`config.mk`:
```
export PLATFORM = asap7
export DESIGN_NAME = collapse_key_scheduler
export DESIGN_NICKNAME = d
export VERILOG_FILES = /design/src/rtl/collapse_sched_pkg.sv /design/src/rtl/collapse_key_scheduler_rr_arbiter.sv /design/src/rtl/collapse_key_scheduler.sv
export SDC_FILE = /design/constraint.sdc
export NUM_CORES = 1
export LEC_CHECK = 0
export BUFFER_PORTS_ARGS = -buffer_cell BUFx4_ASAP7_75t_R
export CAP_MARGIN = 20
export CELL_PAD_IN_SITES_DETAIL_PLACEMENT = 1
export CELL_PAD_IN_SITES_GLOBAL_PLACEMENT = 1
export CORE_MARGIN = 1
export CORE_UTILIZATION = 36
export CORNER = BC
export DETAILED_ROUTE_END_ITERATION = 10
export MAX_ROUTING_LAYER = M5
export PLACE_DENSITY = 0.84
export SLEW_MARGIN = 20
export SYNTH_ARGS = -nofsm -noshare
export SYNTH_HDL_FRONTEND = slang
export SYNTH_HIERARCHICAL = 1
export SYNTH_MINIMUM_KEEP_SIZE = 0
export SYNTH_SLANG_ARGS = --single-unit
```
`constraint.sdc`:
```
# times in ps, capacitances in fF
create_clock -name clk -period 270 [get_ports clk]
set_input_delay 54 -clock clk [delete_from_list [all_inputs] [get_ports clk]]
set_output_delay 54 -clock clk [all_outputs]
set_load 1 [all_outputs]
```
`src/rtl/collapse_sched_pkg.sv`:
```
// Shared types for the collapse-register key scheduler.
// Slot lifecycle, controller states and key width.
package collapse_sched_pkg;

   localparam int KEY_W = 8;

   typedef enum logic [1:0] {
      SLOT_EMPTY,
      SLOT_ARMED,
      SLOT_SPENT,
      SLOT_DEAD
   } slot_state_t;

   typedef enum logic [1:0] {
      S_IDLE,
      S_PROV,
      S_READ,
      S_RESP
   } sched_state_t;

endpackage

```
`src/rtl/collapse_key_scheduler_rr_arbiter.sv`:
```
// Round-robin arbiter: the pointer marks the highest-priority requester.
// The pointer moves past the grantee only when the caller commits a grant.
module rr_arbiter #(
   parameter  int N  = 2,
   localparam int IW = (N > 1) ? $clog2(N) : 1
) (
   input  logic          clk,
   input  logic          reset,
   input  logic [N-1:0]  req,
   input  logic          advance,
   output logic [N-1:0]  gnt,
   output logic [IW-1:0] gnt_idx
);

   logic [IW-1:0] ptr_q;
   logic [IW-1:0] ptr_d;
   logic          found;

   // Scan from the pointer upwards, then wrap to the low indices.
   always_comb begin
      gnt     = '0;
      gnt_idx = '0;
      found   = 1'b0;
      for (int j = 0; j < N; j++) begin
         if (!found && req[j] && (j >= int'(ptr_q))) begin
            found   = 1'b1;
            gnt[j]  = 1'b1;
            gnt_idx = IW'(j);
         end
      end
      for (int j = 0; j < N; j++) begin
         if (!found && req[j]) begin
            found   = 1'b1;
            gnt[j]  = 1'b1;
            gnt_idx = IW'(j);
         end
      end
   end

   // Next pointer is the grantee plus one, wrapping at N.
   always_comb begin
      ptr_d = ptr_q;
      if (advance) begin
         if (gnt_idx == IW'(N - 1)) begin
            ptr_d = '0;
         end else begin
            ptr_d = gnt_idx + IW'(1);
         end
      end
   end

   // Pointer register.
   always_ff @(posedge clk) begin
      if (reset) begin
         ptr_q <= '0;
      end else begin
         ptr_q <= ptr_d;
      end
   end

endmodule

```
`src/rtl/collapse_key_scheduler.sv`:
```
// Provisions read-once key slots and serves key requests round-robin.
// Each slot is read at most once; spent and dead slots stay retired.
module collapse_key_scheduler
   import collapse_sched_pkg::*;
#(
   parameter  int NUM_SLOTS = 4,
   parameter  int NUM_REQ   = 2,
   localparam int SW = $clog2(NUM_SLOTS),
   localparam int IW = (NUM_REQ > 1) ? $clog2(NUM_REQ) : 1,
   localparam int CW = $clog2(NUM_SLOTS + 1)
) (
   input  logic                       clk,
   input  logic                       reset,
   input  logic                       prov_valid,
   input  logic [KEY_W-1:0]           prov_data,
   output logic                       prov_ready,
   input  logic [NUM_REQ-1:0]         req_valid,
   output logic [NUM_REQ-1:0]         req_ready,
   output logic                       resp_valid,
   input  logic                       resp_ready,
   output logic [KEY_W-1:0]           resp_data,
   output logic [IW-1:0]              resp_id,
   output logic [SW-1:0]              resp_slot,
   output logic                       resp_err,
   output logic [NUM_SLOTS-1:0]       slot_init,
   output logic [KEY_W-1:0]           slot_entropy,
   output logic [NUM_SLOTS-1:0]       slot_read,
   input  logic [KEY_W*NUM_SLOTS-1:0] slot_key,
   input  logic [NUM_SLOTS-1:0]       slot_oe,
   output logic [CW-1:0]              armed_count,
   output logic                       busy
);

   sched_state_t state_q, state_d;
   slot_state_t  slot_q [NUM_SLOTS];
   slot_state_t  slot_d [NUM_SLOTS];

   logic [SW-1:0]        tgt_q, tgt_d;
   logic [IW-1:0]        id_q, id_d;
   logic [NUM_SLOTS-1:0] slot_init_q, slot_init_d;
   logic [NUM_SLOTS-1:0] slot_read_q, slot_read_d;
   logic [KEY_W-1:0]     slot_entropy_q, slot_entropy_d;
   logic                 resp_valid_q, resp_valid_d;
   logic [KEY_W-1:0]     resp_data_q, resp_data_d;
   logic [IW-1:0]        resp_id_q, resp_id_d;
   logic [SW-1:0]        resp_slot_q, resp_slot_d;
   logic                 resp_err_q, resp_err_d;
   logic [CW-1:0]        armed_count_q, armed_count_d;

   logic [KEY_W-1:0]     key_arr [NUM_SLOTS];
   logic                 armed_any, empty_any;
   logic [SW-1:0]        armed_idx, empty_idx;
   logic                 rd_go, prov_go;
   logic [NUM_REQ-1:0]   arb_gnt;
   logic [IW-1:0]        arb_idx;

   // Split the packed key bus into one fragment per slot.
   always_comb begin
      for (int k = 0; k < NUM_SLOTS; k++) begin
         key_arr[k] = slot_key[k*KEY_W +: KEY_W];
      end
   end

   // Lowest-index ARMED and EMPTY slots; scanning downwards keeps the lowest.
   always_comb begin
      armed_any = 1'b0;
      armed_idx = '0;
      empty_any = 1'b0;
      empty_idx = '0;
      for (int k = NUM_SLOTS - 1; k >= 0; k--) begin
         if (slot_q[k] == SLOT_ARMED) begin
            armed_any = 1'b1;
            armed_idx = SW'(k);
         end
         if (slot_q[k] == SLOT_EMPTY) begin
            empty_any = 1'b1;
            empty_idx = SW'(k);
         end
      end
   end

   // Reads win over provisioning; no handshake is offered during reset.
   always_comb begin
      rd_go   = !reset && (state_q == S_IDLE) &&
                (|req_valid) && armed_any;
      prov_go = !reset && (state_q == S_IDLE) && !rd_go &&
                prov_valid && empty_any;
   end

   rr_arbiter #(
      .N (NUM_REQ)
   ) u_arb (
      .clk     (clk),
      .reset   (reset),
      .req     (req_valid),
      .advance (rd_go),
      .gnt     (arb_gnt),
      .gnt_idx (arb_idx)
   );

   // Controller next state, strobe launch and response capture.
   always_comb begin
      state_d        = state_q;
      tgt_d          = tgt_q;
      id_d           = id_q;
      slot_d         = slot_q;
      slot_init_d    = '0;
      slot_read_d    = '0;
      slot_entropy_d = '0;
      resp_valid_d   = resp_valid_q;
      resp_data_d    = resp_data_q;
      resp_id_d      = resp_id_q;
      resp_slot_d    = resp_slot_q;
      resp_err_d     = resp_err_q;
      unique case (state_q)
         S_IDLE: begin
            if (rd_go) begin
               state_d                = S_READ;
               tgt_d                  = armed_idx;
               id_d                   = arb_idx;
               slot_read_d[armed_idx] = 1'b1;
            end else if (prov_go) begin
               state_d                = S_PROV;
               tgt_d                  = empty_idx;
               slot_init_d[empty_idx] = 1'b1;
               slot_entropy_d         = prov_data;
            end
         end
         S_PROV: begin
            slot_d[tgt_q] = SLOT_ARMED;
            state_d       = S_IDLE;
         end
         S_READ: begin
            resp_valid_d = 1'b1;
            resp_id_d    = id_q;
            resp_slot_d  = tgt_q;
            if (slot_oe[tgt_q]) begin
               resp_data_d   = key_arr[tgt_q];
               resp_err_d    = 1'b0;
               slot_d[tgt_q] = SLOT_SPENT;
            end else begin
               resp_data_d   = '0;
               resp_err_d    = 1'b1;
               slot_d[tgt_q] = SLOT_DEAD;
            end
            state_d = S_RESP;
         end
         S_RESP: begin
            if (resp_ready) begin
               resp_valid_d = 1'b0;
               resp_data_d  = '0;
               resp_id_d    = '0;
               resp_slot_d  = '0;
               resp_err_d   = 1'b0;
               state_d      = S_IDLE;
            end
         end
         default: begin
            state_d = S_IDLE;
         end
      endcase
   end

   // Count ARMED slots of the next table so the output tracks one edge later.
   always_comb begin
      armed_count_d = '0;
      for (int k = 0; k < NUM_SLOTS; k++) begin
         if (slot_d[k] == SLOT_ARMED) begin
            armed_count_d = armed_count_d + CW'(1);
         end
      end
   end

   // State, slot table and registered outputs.
   always_ff @(posedge clk) begin
      if (reset) begin
         state_q        <= S_IDLE;
         tgt_q          <= '0;
         id_q           <= '0;
         slot_init_q    <= '0;
         slot_read_q    <= '0;
         slot_entropy_q <= '0;
         resp_valid_q   <= 1'b0;
         resp_data_q    <= '0;
         resp_id_q      <= '0;
         resp_slot_q    <= '0;
         resp_err_q     <= 1'b0;
         armed_count_q  <= '0;
         for (int k = 0; k < NUM_SLOTS; k++) begin
            slot_q[k] <= SLOT_EMPTY;
         end
      end else begin
         state_q        <= state_d;
         tgt_q          <= tgt_d;
         id_q           <= id_d;
         slot_init_q    <= slot_init_d;
         slot_read_q    <= slot_read_d;
         slot_entropy_q <= slot_entropy_d;
         resp_valid_q   <= resp_valid_d;
         resp_data_q    <= resp_data_d;
         resp_id_q      <= resp_id_d;
         resp_slot_q    <= resp_slot_d;
         resp_err_q     <= resp_err_d;
         armed_count_q  <= armed_count_d;
         for (int k = 0; k < NUM_SLOTS; k++) begin
            slot_q[k] <= slot_d[k];
         end
      end
   end

   assign req_ready    = rd_go ? arb_gnt : '0;
   assign prov_ready   = prov_go;
   assign slot_init    = slot_init_q;
   assign slot_read    = slot_read_q;
   assign slot_entropy = slot_entropy_q;
   assign resp_valid   = resp_valid_q;
   assign resp_data    = resp_data_q;
   assign resp_id      = resp_id_q;
   assign resp_slot    = resp_slot_q;
   assign resp_err     = resp_err_q;
   assign armed_count  = armed_count_q;
   assign busy         = (state_q != S_IDLE);

endmodule

```
==> results of run 1 <==
cells by family after synthesis:
logic type / share of synthesized area (%)
AO/OA/AOI/OAI: 24.1
AND/OR/NAND/NOR: 26.9
flip-flops: 36.3
adder cells (fa/ha/maj): 0.552
buffers and inverters: 12.1
power breakdown:
group | total, µW | switching [µW] | internal [µW]
combinational | 193 | 88.6 | 105
sequential | 291 | 12.0 | 279
clock | 149 | 92.2 | 56.7
total | 633 | 193 | 440
final cells by class:
class / count / area (µm²)
Fill cell: 723 / 51.9
Clock buffer: 6 / 0.598
Inverter: 68 / 3.00
Sequential cell: 46 / 13.5
Timing Repair Buffer: 104 / 10.4
Tap cell: 74 / 2.16
Clock inverter: 2 / 0.190
Multi-Input combinational cell: 185 / 19.2
worst max-delay path, cell delays in order (launching register included):
cell,delay [ps]
DFFHQNx2,48
BUFx6f,19
NAND2x2,8
OR3x2,26
AOI21x1,25
AND2x2,19
BUFx4,17
what timing repair did:
item                                    in CTS  in global routing
pin swaps                                    4                  0
hold buffers                                 0                  0
setup buffers                                3                  3
gates resized for setup                      4                  1
endpoints found under the setup margin       3                  3
hold endpoints to repair                     0                  0
gates cloned                                 0                  0
per-stage QoR:
| stage | area, µm² | hold slack (ps) | std cells | power, µW |
|---|---|---|---|---|
| detailed placement | 47.5 | 46.7 | 471 | 489 |
| floorplan | 37.1 | 42.9 | 316 | 430 |
| global placement | 47.5 | 46.4 | 471 | 486 |
| finish | 49.0 | 25.7 | 485 | 633 |
| CTS | 48.7 | 24.7 | 482 | 632 |
| global route | 49.0 | 22.8 | 485 | 652 |
routing by layer:
metal,global-route usage [%],routed length (µm),vias to the layer above
M2,14.0,307,1492
M6,-,0,0
M1,-,-,1218
M3,14.0,397,144
M4,3.92,92,30
M5,1.64,25,0
M7,-,0,-
flip-flops by register name, summed over array words and instances (netlist names):
signal        flops
slot_q            8
resp_id           1
resp_valid        1
resp_slot         2
resp_data         8
slot_read         4
slot_entropy      8
resp_err          1
u_arb/ptr_q       1
state_q           2
armed_count       3
id_q              1
tgt_q             2
slot_init         4
cell usage in the layout (no fill, tap or decap), drive strengths merged:
master  netlist  routed
BUF          17     110
INV          68      70
DFFHQN       46      46
NAND2        30      30
OA211        23      23
AND2         21      21
OR3          16      16
AO21         13      13
AOI21        12      12
OR2          11      11
NOR2         11      11
OA21          9       9
AND4          9       9
AND3          7       7
OAI22         5       5
AO32          5       5
AOI22         3       3
OAI21         2       2
AO221         2       2
OR4           1       1
AO22          1       1
AOI211        1       1
NOR3          1       1
FA            1       1
AOI221        1       1
worst paths after layout:
check	from	endpoint	slack [ps]	cells after the start
worst max-delay path	state_q[1]$_SDFFE_PP0P_	req_ready[1]	10	6
worst min-delay path	prov_data[0]	slot_entropy[0]$_SDFF_PP0_	26	2
worst max register to register	state_q[1]$_SDFFE_PP0P_	armed_count[1]$_SDFF_PP0_	16	10
worst min register to register	slot_q[4]$_SDFF_PP0_	slot_init[1]$_SDFF_PP0_	44	1
==> key figures, run 1 <==
Synth
  • Seq cells post-synth: 46
  • Post-synth top cells: INVx1 (67), DFFHQNx1 (46), NAND2x1 (28), OA211x2 (23), AND2x2 (20)
  • Syn Std Cell Area: 37.0 µm²
  • Number of unique standard cell types used by synthesis: 34
  • Avg Inst Size Synth: 0.117 µm²
  • Top FF cell, synth: DFFHQNx1
  • Post-synthesis async set-or-reset flop share: 0%
  • Post-synthesis sequential area ratio: 36.3%
  • Top-count cell post-synth: INVx1
  • Yosys Warn Count: 33
  • Synth area leaders: DFFHQNx1 (36%), INVx1 (7.9%), OA211x2 (7.3%)
  • Share of the synthesized area in the top cell type: 36.3%
  • Cells after synthesis: 316
  • Mapped Nets: 367
  • Synth area leader: DFFHQNx1

Pwr
  • Static Leak: 0.0330 µW
  • Maximum vdd ir drop: 4.90 mV
  • Pwr dens: 12,900 nW/µm²

STA
  • Worst slew margin: 79.8%
  • Final setup fails: 0
  • Slew Viols, Final: 0
  • Final min period: 260 ps
  • Final hold viol count: 0
  • FMAX: 3850 MHz
  • Unrepaired setup endpoints after global routing: false
  • Slew @ Worst Pin: 64.6 ps
  • TNS Setup: 0 ps
  • Clock skew after layout: 4.01 ps
  • PnR worst setup slack: 10.5 ps
  • Fin crit share: 96.1%

Critical path
  • Critical Path End Type: output pin
  • Worst path arrival time: 206 ps
  • Critical-path maximum fanout: 12
  • Required time worst endpoint: 216 ps
  • Startpoint types: flip-flop
  • Setup CP Type: flip-flop to output pin

Clocking
  • Htree depth: 2
  • Clock transition at path regs: 34 ps
  • Clock sink count: 46
  • Max Buffers Root-to-Sink: 2
  • CTS buffer count: 5
  • CTS tree: built
  • Clock Latency Late Sink: 43 ps
  • Root Buffer: BUFx2

Global routing
  • Largest net degree at the start of global routing: 32
  • First-pass GRT wire length: 1320 µm
  • GRT Overall Usage: 8.95%
  • GR Overflow Total: 0
  • Vias in the first global route: 2,969

Die
  • Full die area: 147 µm²
  • Row cnt: 37
  • Die width: 12.1 µm
  • Die Ht: 12.1 µm
  • I/O pin count: 86
  • Core Area: 101 µm²
  • Starting Density: 36.6%

Placed design
  • Setup slack at placement: 22.4 ps
  • Post-DP HPWL: 684 µm
  • Port bufs: 85
  • RePlAce Congestion: 0.596

Layout
  • Share of layout cells above drive strength 1: 45.7%
  • Layout Utilization: 48.6%
  • Final nets: 461
  • ANT cells: 0
  • Syn-to-layout area delta: 32.6%

Routing
  • Final ANT Viol Nets: 0
  • Residual DRC: 0
  • Wirelength, routed: 822 µm
  • Pre-antenna DRT Iters: 4
  • WL per Instance: 1.69 µm
  • Total number of vias: 2,884
  • Via density: 5.95
  • Iter 0 DRT Violations: 67

Min path
  • Hold Path Class: input port to flip-flop

Run status
  • Status: finished clean

Job
  • Max_cap viols: 0
Power figures use the tool's default switching activity.
==> inputs of run 2 (changes only) <==
Settings changed: PLACE_DENSITY 0.84 to 0.87.
==> run 2 against run 1 <==
Compared with the run above:
- register-to-register slack is essentially flat
- core utilization grew 0.22 points
- global-route usage grew 0.36 points
- clock-buffer cell count grew 1
- first-iteration DRC count shrank 42%
- wire length grew 1.1%
- flip-flop and latch count is the same
- fmax shrank 1.2%
- worst hold slack lost 2.7 ps
==> key figures, run 2 (synthesized netlist as in run 1, its figures left out) <==
STA
  • Final setup fails: 0
  • Final min period: 263 ps
  • PnR worst setup slack: 7.39 ps
  • FMAX: 3810 MHz
  • Clock skew after layout: 4.44 ps
  • Slew Viols, Final: 0
  • Slew @ Worst Pin: 64.5 ps
  • Worst slew margin: 79.8%
  • Fin crit share: 97.3%
  • TNS Setup: 0 ps
  • Final hold viol count: 0

Routing
  • Residual DRC: 0
  • M4 wire len: 95 µm
  • Total number of vias: 2,924
  • Iter 0 DRT Violations: 39
  • Pre-antenna DRT Iters: 4
  • Wirelength, routed: 831 µm
  • WL per Instance: 1.70 µm
  • M3 WL: 393 µm
  • Top Metal Used: M5
  • Via density: 5.99
  • Final ANT Viol Nets: 0
  • Length of routed wiring on M2: 319 µm

Clocking
  • CTS tree: built
  • # hold bufs at CTS: 0
  • Clock Latency Late Sink: 43 ps
  • CTS buffer count: 5
  • Root Buffer: BUFx2
  • Htree depth: 2
  • Clock sink count: 46
  • Max Buffers Root-to-Sink: 2
  • Clock transition at path regs: 31 ps

Global routing
  • GRT Overall Usage: 9.31%
  • First-pass GRT wire length: 1380 µm
  • GR Overflow Total: 0
  • Vias in the first global route: 3,030
  • Largest net degree at the start of global routing: 47

Critical path
  • Critical Path Source: state_q[0]$_SDFFE_PP0P_
  • Worst setup endpoint: req_ready[1]
  • Critical R2R Launch: state_q[1]$_SDFFE_PP0P_
  • Critical Path End Type: output pin
  • Flop2flop setup slack: 17 ps
  • Setup CP Type: flip-flop to output pin
  • Critical-path maximum fanout: 6
  • Reg2reg end: armed_count[0]$_SDFF_PP0_
  • Required time worst endpoint: 216 ps
  • Startpoint types: flip-flop
  • Worst path arrival time: 209 ps
  • R2r worst-path depth: 10

Die
  • Starting Density: 36.6%
  • Full die area: 147 µm²
  • Die Ht: 12.1 µm
  • Die width: 12.1 µm
  • Core Area: 101 µm²
  • I/O pin count: 86
  • Row cnt: 37

Layout
  • Layout Utilization: 48.8%
  • Final nets: 464
  • Non-Filler Instances: 488
  • Syn-to-layout area delta: 33.2%
  • ANT cells: 0
  • Commonest non-fill, non-tap cells in the layout: BUFx4 (85), INVx1 (67), DFFHQNx1 (44)
  • Commonest non-fill, non-tap cell in the layout: BUFx4
  • Share of layout cells above drive strength 1: 45.9%

Pwr
  • Pwr dens: 12,600 nW/µm²
  • Static Leak: 0.0334 µW
  • Maximum vdd ir drop: 3.39 mV

Placed design
  • Port bufs: 85
  • Inst Count DP: 470
  • RePlAce Congestion: 0.604
  • Setup slack at placement: 28.2 ps
  • Post-DP HPWL: 677 µm

Job
  • Max_cap viols: 0

Run status
  • Status: finished clean

Min path
  • Hold Path Class: input port to flip-flop
-- run 2: worst min path at each step --
stage,start,to,cells past startpoint
global route,reset,u_arb/ptr_q$_SDFFE_PP0P_,2
CTS,reset,u_arb/ptr_q$_SDFFE_PP0P_,2
global placement,slot_q[4]$_SDFF_PP0_,slot_init[1]$_SDFF_PP0_,1
finish,reset,u_arb/ptr_q$_SDFFE_PP0P_,2
detailed placement,slot_q[4]$_SDFF_PP0_,slot_init[1]$_SDFF_PP0_,1
floorplan,slot_q[4]$_SDFF_PP0_,slot_init[1]$_SDFF_PP0_,1
-- run 2: cell type report --
| class | count | area (µm²) |
|---|---|---|
| fillers | 709 | 51.7 |
| multi-input cells | 185 | 19.2 |
| flip-flops and latches | 46 | 13.4 |
| repair buffers | 107 | 10.7 |
| inverters | 68 | 3.00 |
| well taps | 74 | 2.16 |
| clock buffers | 7 | 0.598 |
| clock inverters | 1 | 0.102 |
-- run 2: timing repair --
| action | in CTS | in global routing |
|---|---|---|
| setup buffers | 4 | 6 |
| pin swaps | 1 | 1 |
| resized for setup | 3 | 1 |
| endpoints found under the setup margin | 3 | 3 |
-- run 2: critical path, cell delays in order (launching register included) --
cell and delay (ps):
DFFHQNx1 43, BUFx3 20, NAND2x2 7, OR3x2 30
AOI21x1 26, AND2x2 21, BUFx4 17
-- run 2: through the flow --
| stage | total power, µW | hold WS (ps) | cell area [µm²] |
|---|---|---|---|
| CTS | 618 | 22.9 | 48.6 |
| global route | 640 | 22.7 | 49.2 |
| detailed placement | 489 | 47.1 | 47.5 |
| finish | 621 | 23.0 | 49.2 |
| floorplan | 430 | 42.9 | 37.1 |
| global placement | 486 | 46.4 | 47.5 |
-- run 2: layer usage --
layer,GRT usage [%],vias up
M1,-,1224
M4,3.74,35
M3,14.4,164
M5,1.81,0
M2,15.0,1501
M6,-,0
M7,-,-
-- run 2: where the power goes --
group	internal, µW	switching, µW
registers	279	11.0
clock network	46.3	87.3
logic	107	90.8
==> inputs of run 3 (changes only) <==
Settings changed: CORE_MARGIN 1 to 2.5, SYNTH_HIERARCHICAL 1 to unset, SYNTH_MINIMUM_KEEP_SIZE 0 to unset.
==> run 3 against run 2 <==
Compared with the run above:
- final cell count down 2.0%
- power up 28%
- critical path depth up 1
- synthesized cell count up 1.6%
- sequential power up 7.9%
- first-iteration DRC count up 5.1%
- wire length up 17%
- global-route usage down 2.7 points
- largest power group unchanged
- clock skew down 1.1 ps
- worst setup slack better by 0.76 ps
- clock power up 45%
==> key figures, run 3 <==
STA
  • Clock skew after layout: 3.35 ps
  • Slew @ Worst Pin: 103 ps
  • FMAX: 3820 MHz
  • Slew Viols, Final: 0
  • Final min period: 262 ps
  • PnR worst setup slack: 8.15 ps
  • Final setup fails: 0
  • TNS Setup: 0 ps
  • Final hold viol count: 0
  • Fin crit share: 97.0%
  • Worst slew margin: 68.0%

Critical path
  • Startpoint types: flip-flop
  • Worst setup endpoint: prov_ready
  • Critical Path End Type: output pin
  • Critical R2R Launch: tgt_q[0]$_SDFFE_PP0P_
  • Reg2reg end: armed_count[0]$_SDFF_PP0_
  • Critical Path Source: state_q[0]$_SDFFE_PP0P_
  • R2r worst-path depth: 8
  • Critical-path maximum fanout: 6
  • Worst path arrival time: 208 ps
  • Setup CP Type: flip-flop to output pin
  • Flop2flop setup slack: 22 ps
  • Required time worst endpoint: 216 ps

Die
  • Starting Density: 37.9%
  • Die Ht: 15.1 µm
  • I/O pin count: 86
  • Die width: 15.1 µm
  • Row cnt: 36
  • Core Area: 97.6 µm²
  • Full die area: 229 µm²

Routing
  • Via density: 6.17
  • Final ANT Viol Nets: 0
  • M4 wire len: 159 µm
  • Pre-antenna DRT Iters: 3
  • WL per Instance: 2.03 µm
  • Length of routed wiring on M2: 353 µm
  • Residual DRC: 0
  • Wirelength, routed: 969 µm
  • Total number of vias: 2,949
  • M3 WL: 423 µm
  • Iter 0 DRT Violations: 41

Pwr
  • Static Leak: 0.0322 µW
  • Pwr dens: 16,400 nW/µm²
  • Maximum vdd ir drop: 6.15 mV
  • Total power: 795 µW

Job
  • Max_cap viols: 0

Clocking
  • Clock transition at path regs: 34 ps
  • CTS buffer count: 5
  • Max Buffers Root-to-Sink: 2
  • Htree depth: 2
  • Root Buffer: BUFx2
  • Clock Latency Late Sink: 42 ps
  • Clock sink count: 46
  • CTS tree: built

Placed design
  • Placed inst area: 47.0 µm²
  • Setup slack at placement: 26.4 ps
  • Port bufs: 85
  • RePlAce Congestion: 0.624
  • Post-DP HPWL: 807 µm

Layout
  • Commonest non-fill, non-tap cell in the layout: BUFx4
  • Fin area: 48.4 µm²
  • Layout Utilization: 49.6%
  • Commonest non-fill, non-tap cells in the layout: BUFx4 (85), INVx1 (71), DFFHQNx1 (45)
  • ANT cells: 0
  • Share of layout cells above drive strength 1: 42.4%
  • Final nets: 456
  • Area of the multi-input gates: 19.0 µm²
  • Sequential cell area: 13.4 µm²
  • Filler cell count: 731
  • Syn-to-layout area delta: 31.0%

Min path
  • Hold Path Class: input port to flip-flop

Synth
  • Seq cells post-synth: 46
  • Number of unique standard cell types used by synthesis: 32
  • Share of the synthesized area in the top cell type: 36.3%
  • Syn Std Cell Area: 37.0 µm²
  • Top-count cell post-synth: INVx1
  • Mapped Nets: 372
  • Post-synthesis async set-or-reset flop share: 0%
  • Post-synthesis sequential area ratio: 36.3%
  • Yosys Warn Count: 1
  • Synth area leaders: DFFHQNx1 (36%), INVx1 (8.4%), OA211x2 (6.9%)
  • Synth area leader: DFFHQNx1
  • Top FF cell, synth: DFFHQNx1
  • Cells after synthesis: 321
  • Post-synth top cells: INVx1 (71), DFFHQNx1 (46), NAND2x1 (29), OA211x2 (22), BUFx2 (17)
  • Avg Inst Size Synth: 0.115 µm²

Global routing
  • Vias in the first global route: 2,934
  • GRT Overall Usage: 6.59%
  • Largest net degree at the start of global routing: 44
  • First-pass GRT wire length: 1490 µm
  • GR Overflow Total: 0

Run status
  • Status: finished clean
[run 3: changes by cell type in the layout (fill, tap and decap cells not counted), sizes merged, moves of 2 or more]
cell / before / now
AND2: 21 / 16
AND3: 7 / 9
AO22: 1 / 3
BUF: 114 / 102
OAI22: 5 / 3
OA21: 9 / 14
INV: 69 / 73
[run 3: worst min-delay path by stage]
stage	from	endpoint	slack (ps)	depth (start not counted)
finish	prov_data[5]	slot_entropy[5]$_SDFF_PP0_	26	2
global route	prov_data[4]	slot_entropy[4]$_SDFF_PP0_	24	2
CTS	prov_data[5]	slot_entropy[5]$_SDFF_PP0_	25	2
detailed placement	resp_data[7]$_SDFFE_PP0P_	resp_data[7]$_SDFFE_PP0P_	48	2
global placement	resp_data[2]$_SDFFE_PP0P_	resp_data[2]$_SDFFE_PP0P_	48	2
floorplan	slot_q[4]$_SDFF_PP0_	slot_init[1]$_SDFF_PP0_	43	1
[run 3: through the flow]
stage / hold slack [ps] / instances
2_1_floorplan: 43.1 / 321
3_3_place_gp: 47.7 / 468
3_5_place_dp: 48.5 / 468
4_1_cts: 25.3 / 477
5_1_grt: 24.0 / 478
6_report: 26.2 / 478
[run 3: kinds of logic (layout without fill, tap and decap cells)]
logic type / after synthesis / count (layout) / synth area share (%)
AO/OA/AOI/OAI: 81 / 81 / 25.6
AND/OR/NAND/NOR: 103 / 103 / 25.2
adder cells (fa/ha/maj): 1 / 1 / 0.552
buffers and inverters: 90 / 175 / 12.3
flip-flops: 46 / 46 / 36.3
[run 3: cell type report]
class / instances / area share [%]
clock inverters: 1 / 0.211
inverters: 72 / 6.53
well taps: 72 / 4.33
clock buffers: 7 / 2.14
multi-input cells: 185 / 39.2
repair buffers: 95 / 19.8
flip-flops and latches: 46 / 27.7
[run 3: repair_timing]
action / in CTS / in global routing
resized for setup: 2 / 0
setup endpoints to repair: 1 / 1
pin swaps: 0 / 0
endpoints found under the hold margin: 0 / 0
hold buffers: 0 / 0
setup buffers: 1 / 1
[run 3: worst max-delay path, cell delays in order, from the launching register on]
cell,delay [ps]
DFFHQNx1,46
BUFx6f,15
AND2x4,17
INVx2,6
OR3x1,25
AO21x2,22
AND3x2,14
BUFx4,19
[run 3: per-layer routing]
layer | part of all wire, % | global-route usage, %
M7 | 0 | -
M6 | 0 | -
M5 | 3.4 | 1.56
M4 | 16 | 4.25
M3 | 44 | 9.35
M2 | 36 | 9.79
[run 3: power breakdown]
group / internal, µW / total, µW / leakage [µW] / switching [µW]
registers: 294 / 313 / 0.00760 / 19.2
clock network: 103 / 194 / 0.000984 / 90.9
logic: 150 / 288 / 0.0236 / 138
